**src/rtl/dir_pkg.sv**
```systemverilog
// rtl/dir_pkg.sv - shared state encoding, reversal check and output decode for dir_fsm
package dir_pkg;

    typedef enum logic [2:0] {
        IDLE  = 3'd0,
        UP    = 3'd1,
        DOWN  = 3'd2,
        LEFT  = 3'd3,
        RIGHT = 3'd4
    } dir_state_t;

    // Output vector order: {onoffx, onoffy, horizontal, verticle}
    localparam logic [3:0] OUT_IDLE  = 4'b0000;
    localparam logic [3:0] OUT_UP    = 4'b0100;
    localparam logic [3:0] OUT_DOWN  = 4'b0101;
    localparam logic [3:0] OUT_LEFT  = 4'b1000;
    localparam logic [3:0] OUT_RIGHT = 4'b1010;

    function automatic logic is_opposite(input dir_state_t a, input dir_state_t b);
        return ((a == UP)   && (b == DOWN))  || ((a == DOWN)  && (b == UP)) ||
               ((a == LEFT) && (b == RIGHT)) || ((a == RIGHT) && (b == LEFT));
    endfunction

    function automatic logic [3:0] dir_outputs(input dir_state_t s);
        case (s)
            UP:      return OUT_UP;
            DOWN:    return OUT_DOWN;
            LEFT:    return OUT_LEFT;
            RIGHT:   return OUT_RIGHT;
            default: return OUT_IDLE;
        endcase
    endfunction

    // Request vector order: {up, down, left, right}; caller guarantees one-hot
    function automatic dir_state_t req_to_state(input logic [3:0] req);
        case (req)
            4'b1000: return UP;
            4'b0100: return DOWN;
            4'b0010: return LEFT;
            4'b0001: return RIGHT;
            default: return IDLE;
        endcase
    endfunction

endpackage

```
**src/rtl/btn_sync.sv**
```systemverilog
// rtl/btn_sync.sv - N-stage 4-bit button synchronizer, pass-through when N is 0
module btn_sync #(
    parameter int N = 0
) (
    input  logic       clk,
    input  logic       rst,
    input  logic [3:0] i_d,
    output logic [3:0] o_q
);

    generate
        if (N == 0) begin : g_pass
            assign o_q = i_d;
        end else begin : g_sync
            logic [3:0] r_chain [N] = '{default: 4'b0000};

            always_ff @(posedge clk or posedge rst) begin
                if (rst) begin
                    for (int i = 0; i < N; i++) r_chain[i] <= 4'b0000;
                end else begin
                    r_chain[0] <= i_d;
                    for (int i = 1; i < N; i++) r_chain[i] <= r_chain[i-1];
                end
            end

            assign o_q = r_chain[N-1];
        end
    endgenerate

endmodule

```
**src/rtl/dir_fsm.sv**
```systemverilog
// rtl/dir_fsm.sv - light-cycle heading FSM: one-hot button requests, no 180-degree reversals
module dir_fsm
    import dir_pkg::*;
#(
    parameter int SYNC_STAGES = 0
) (
    input  logic clk,
    input  logic reset,
    input  logic up,
    input  logic down,
    input  logic left,
    input  logic right,
    output logic onoffx,
    output logic onoffy,
    output logic horizontal,
    output logic verticle
);

    logic [3:0] w_req;
    logic       w_req_valid;
    dir_state_t w_req_state;
    dir_state_t w_next;

    dir_state_t r_state = IDLE;
    logic [3:0] r_out   = OUT_IDLE;

    btn_sync #(.N(SYNC_STAGES)) u_btn_sync (
        .clk (clk),
        .rst (reset),
        .i_d ({up, down, left, right}),
        .o_q (w_req)
    );

    assign w_req_valid = $onehot(w_req);
    assign w_req_state = req_to_state(w_req);

    always_comb begin
        w_next = r_state;
        if (w_req_valid) begin
            if (r_state == IDLE || !is_opposite(r_state, w_req_state))
                w_next = w_req_state;
        end
    end

    // Outputs are registered from the next state so they stay a pure function of r_state
    always_ff @(posedge clk or posedge reset) begin
        if (reset) begin
            r_state <= IDLE;
            r_out   <= OUT_IDLE;
        end else begin
            r_state <= w_next;
            r_out   <= dir_outputs(w_next);
        end
    end

    assign {onoffx, onoffy, horizontal, verticle} = r_out;

endmodule

```
**config.mk**
```make
export PLATFORM = ihp-sg13g2
export DESIGN_NAME = dir_fsm
export DESIGN_NICKNAME = d
export VERILOG_FILES = /design/src/rtl/dir_pkg.sv /design/src/rtl/btn_sync.sv /design/src/rtl/dir_fsm.sv
export SDC_FILE = /design/constraint.sdc
export NUM_CORES = 1
export LEC_CHECK = 0
export BUFFER_PORTS_ARGS = -buffer_cell sg13g2_buf_2
export CAP_MARGIN = 20
export CORE_AREA = 18 18 81 84
export DETAILED_ROUTE_END_ITERATION = 8
export DIE_AREA = 0 0 99 102
export MAX_ROUTING_LAYER = Metal4
export PLACE_DENSITY = 0.46
export SYNTH_ARGS = -nofsm -noshare
export SYNTH_HDL_FRONTEND = slang
export SYNTH_SLANG_ARGS = --single-unit
```
**constraint.sdc**
```tcl
create_clock -name clk -period 3.55 [get_ports clk]
set_clock_uncertainty 0.2 [all_clocks]
set_input_delay 0.71 -clock clk [delete_from_list [all_inputs] [get_ports clk]]
set_output_delay 0.71 -clock clk [all_outputs]
set_load 0.05 [all_outputs]
```
==> summary.md <==
| Metric | Value |
|---|---|
| Status | finished, final reports clean |
| Total Routing Usage GR | 3.25% |
| Req. time, crit path | 3.38 ns |
| Buffers on Ports | 9 |
| Post-cts resize count | 0 |
| DR iter-0 viols | 25 |
| TritonCTS clock tree | built |
| Nets | 79 |
| Final period util | 52.3% |
| Tightest Pin Transition | 0.309 ns |
| Multi-input logic area | 461 um^2 |
| Relative slew slack | 87.7% |
| Total power | 0.000254 W |
| Register area | 343 um^2 |
| Pre-Repair DR Iteration Count | 3 |
| Fin Setup TNS | 0 ns |
| Tap Cells | 0 |
| Reg2reg path depth | 6 |
| HP Start | r_state[1]$_DFF_PP0_ |
| Syn. warnings | 1 |
| Power Internal | 0.000178 W |
| Pins over their fanout limit | 0 |
| PwrDens | 265 mW/mm^2 |
| Ratio of cells with drive above 1 in the final layout | 22.2% |
| Max H-tree Level | 1 |
| Net Sw Frac | 29.6% |
| Worst-path cell chain | buf_2, buf_1, nor2_1, a22oi_1, or3_2, nand3_1, nor3_2, nand2b_1 |
| CP Max Fanout | 8 |
| RR Startpoint | r_state[2]$_DFF_PP0_ |
| DRC viols | 0 |
| Core ar. | 0.00401 mm^2 |
| I/O pin cnt | 10 |
| RD Place Congestion | 0.572 |
| Die H | 102 um |
| Part of the power in combinational logic | 30.4% |
| Number of setup violations in the final report | 0 |
| Max-slew violations | 0 |
| CP Launch Point | right |
| Syn Inst Count | 59 |
| Hold_buf cts | 0 |
| Hold EP | r_state[1]$_DFF_PP0_ |
| Final std cells w/o fill | 72 |
| Vias in the first global route | 445 |
| Rows | 17 |
| Latest clock arrival within the worst-skew pair | 0.15 ns |
| Period minus WS final | 1.86 ns |
| Worst VDD drop | 0.794 mV |
| RSZ-0062 raised after global routing | no |
| Min Hold Slack | 0.299 ns |
| Reg-to-reg endpoint | r_out[3]$_DFF_PP0_ |
| Most frequent cells in the layout | 12 x buf_2, 7 x o21ai_1, 7 x dfrbpq_1 |
| Routed vias | 418 |
| Largest buffer count on any clock path | 2 |
| # fillers | 298 |
| Fmax | 0.538 GHz |
| Initial antenna violation count | 0 |
| Worst-path clk slew | 0.05 ns |
| Leakage power | 191 nW |
| Critical Path AT | 1.69 ns |
| DRT Metal2 WL | 794 um |
| Number of synthesized register bits | 7 |
| Syn-to-layout area delta | 4.77% |
| Max-cap check violation count | 0 |
| DR WL Metal4 | 0 um |
| Syn nets | 65 |
| Hold Path Depth | 2 |
| Syn Area/Cell | 15.5 um^2 |
| Pre-CTS WS | 1.52 ns |
| Crit. End Element | register |
| Max Used Layer | Metal3 |
| Worst-path cell with the longest stage delay | nand3_1 |
| Placed insts | 68 |
| Final Hold Vio Count | 0 |
| Critical path class | input pin to register |
| Post-DRT Antenna Nets | 0 |
| Worst Hold Class | register to register |
| Total grt overflow | 0 |
| Post-synth cell types | 22 |
| Metal3 wire len | 712 um |
| Seq pwr share | 55.6% |
| Max incr delay on CP | 0.20 ns |
| WL final | 1510 um |
| Via density | 5.81 |
| CTS Root Cell | buf_2 |
| Clock power share | 14.0% |
| Post-CTS setup buffers | 0 |
| Sink Count | 7 |
| CP startpoint kind | input pin |
| Psw | 0.0000751 W |
| R2r setup slk | 2.22 ns |
| CTS Buf Count | 3 |
| HPWL after DPL | 1150 um |
| Sequential fraction of the synthesis area | 37.6% |
| Pin count of the biggest net entering global routing | 9 |
| Wire length of the first global-routing pass | 2660 um |
| Die ar. | 0.0101 mm^2 |
| Inserted Diodes | 0 |
| Most common cell after layout, fill and taps aside | buf_2 |
| Initial Util | 22.8% |
| PnR worst setup slack | 1.69 ns |
| WL/cell | 20.9 um |
| Syn Std Cell Area | 913 um^2 |
| Die X | 99 um |
==> state kept, by name, summed over array words and instances, names as in the netlist <==
name,flops
r_out,4
r_state,3
==> routing by layer <==
metal   GRT usage (%)  vias to the layer above
Metal1              -                      232
Metal3           4.01                        0
Metal4              0                        0
Metal5              -                        -
Metal2           5.55                      186
==> worst max-delay path: cells and delay by family <==
| family | cells | cell delay (ns) |
|---|---|---|
| AND/OR/NAND/NOR | 5 | 0.62 |
| AO/OA/AOI/OAI | 1 | 0.10 |
| buffers and inverters | 2 | 0.26 |
==> cells in the mapped netlist, drive strengths merged <==
master | number | area, um^2
a21oi | 3 | 27.2
xor2 | 1 | 14.5
or3 | 1 | 14.5
or4 | 1 | 14.5
nand2 | 2 | 14.5
nand4 | 1 | 10.9
inv | 3 | 16.3
nor2b | 5 | 52.6
nor3 | 3 | 34.5
mux2 | 1 | 18.1
nand2b | 4 | 36.3
or2 | 3 | 27.2
nor2 | 6 | 43.5
a22oi | 3 | 32.5
buf | 3 | 92.5
nand3 | 3 | 27.2
dfrbpq | 7 | 343
o21ai | 7 | 63.5
xnor2 | 2 | 29.0
==> how the worst max path moves through the flow <==
| stage | end | slack (ns) |
|---|---|---|
| 2_1_floorplan | r_out[3]$_DFF_PP0_ | 1.85 |
| 3_3_place_gp | r_out[3]$_DFF_PP0_ | 1.55 |
| 3_5_place_dp | r_out[3]$_DFF_PP0_ | 1.52 |
| 4_1_cts | r_out[2]$_DFF_PP0_ | 1.67 |
| 5_1_grt | r_out[2]$_DFF_PP0_ | 1.57 |
| 6_report | r_out[3]$_DFF_PP0_ | 1.69 |
==> metrics by stage <==
| step | area [um^2] | utilization (%) |
|---|---|---|
| 4_1_cts | 956 | 23.8 |
| 5_1_grt | 956 | 23.8 |
| 6_report | 956 | 23.8 |
| 2_1_floorplan | 913 | - |
| 3_5_place_dp | 924 | 23.0 |
| 3_3_place_gp | 924 | 23.0 |
==> final cells by class <==
class | count | share of cell area (%)
clock buffers | 3 | 2.85
flip-flops and latches | 7 | 35.9
inverters | 3 | 1.71
repair buffers | 12 | 10.8
multi-input cells | 46 | 48.2
clock inverters | 1 | 0.569
==> power by group through the flow <==
| stage | clock network (W) | logic [W] | registers [W] |
|---|---|---|---|
| 6_report | 0.0000354 | 0.0000771 | 0.000141 |
| 5_1_grt | 0.0000393 | 0.0000864 | 0.000142 |
| 4_1_cts | 0.0000360 | 0.0000787 | 0.000142 |
| 3_5_place_dp | 0 | 0.0000782 | 0.000143 |
| 3_3_place_gp | 0 | 0.0000780 | 0.000143 |
| 2_1_floorplan | 0 | 0.0000405 | 0.000162 |
==> kinds of logic (layout without fill, tap and decap cells) <==
logic type	after synthesis	after routing	synth area share [%]
compound gates	13	13	13.5
buf+inv	6	19	11.9
simple gates	29	29	30.2
mux	1	1	1.99
xor+xnor	3	3	4.77
flops	7	7	37.6
Power figures use the tool's default switching activity.
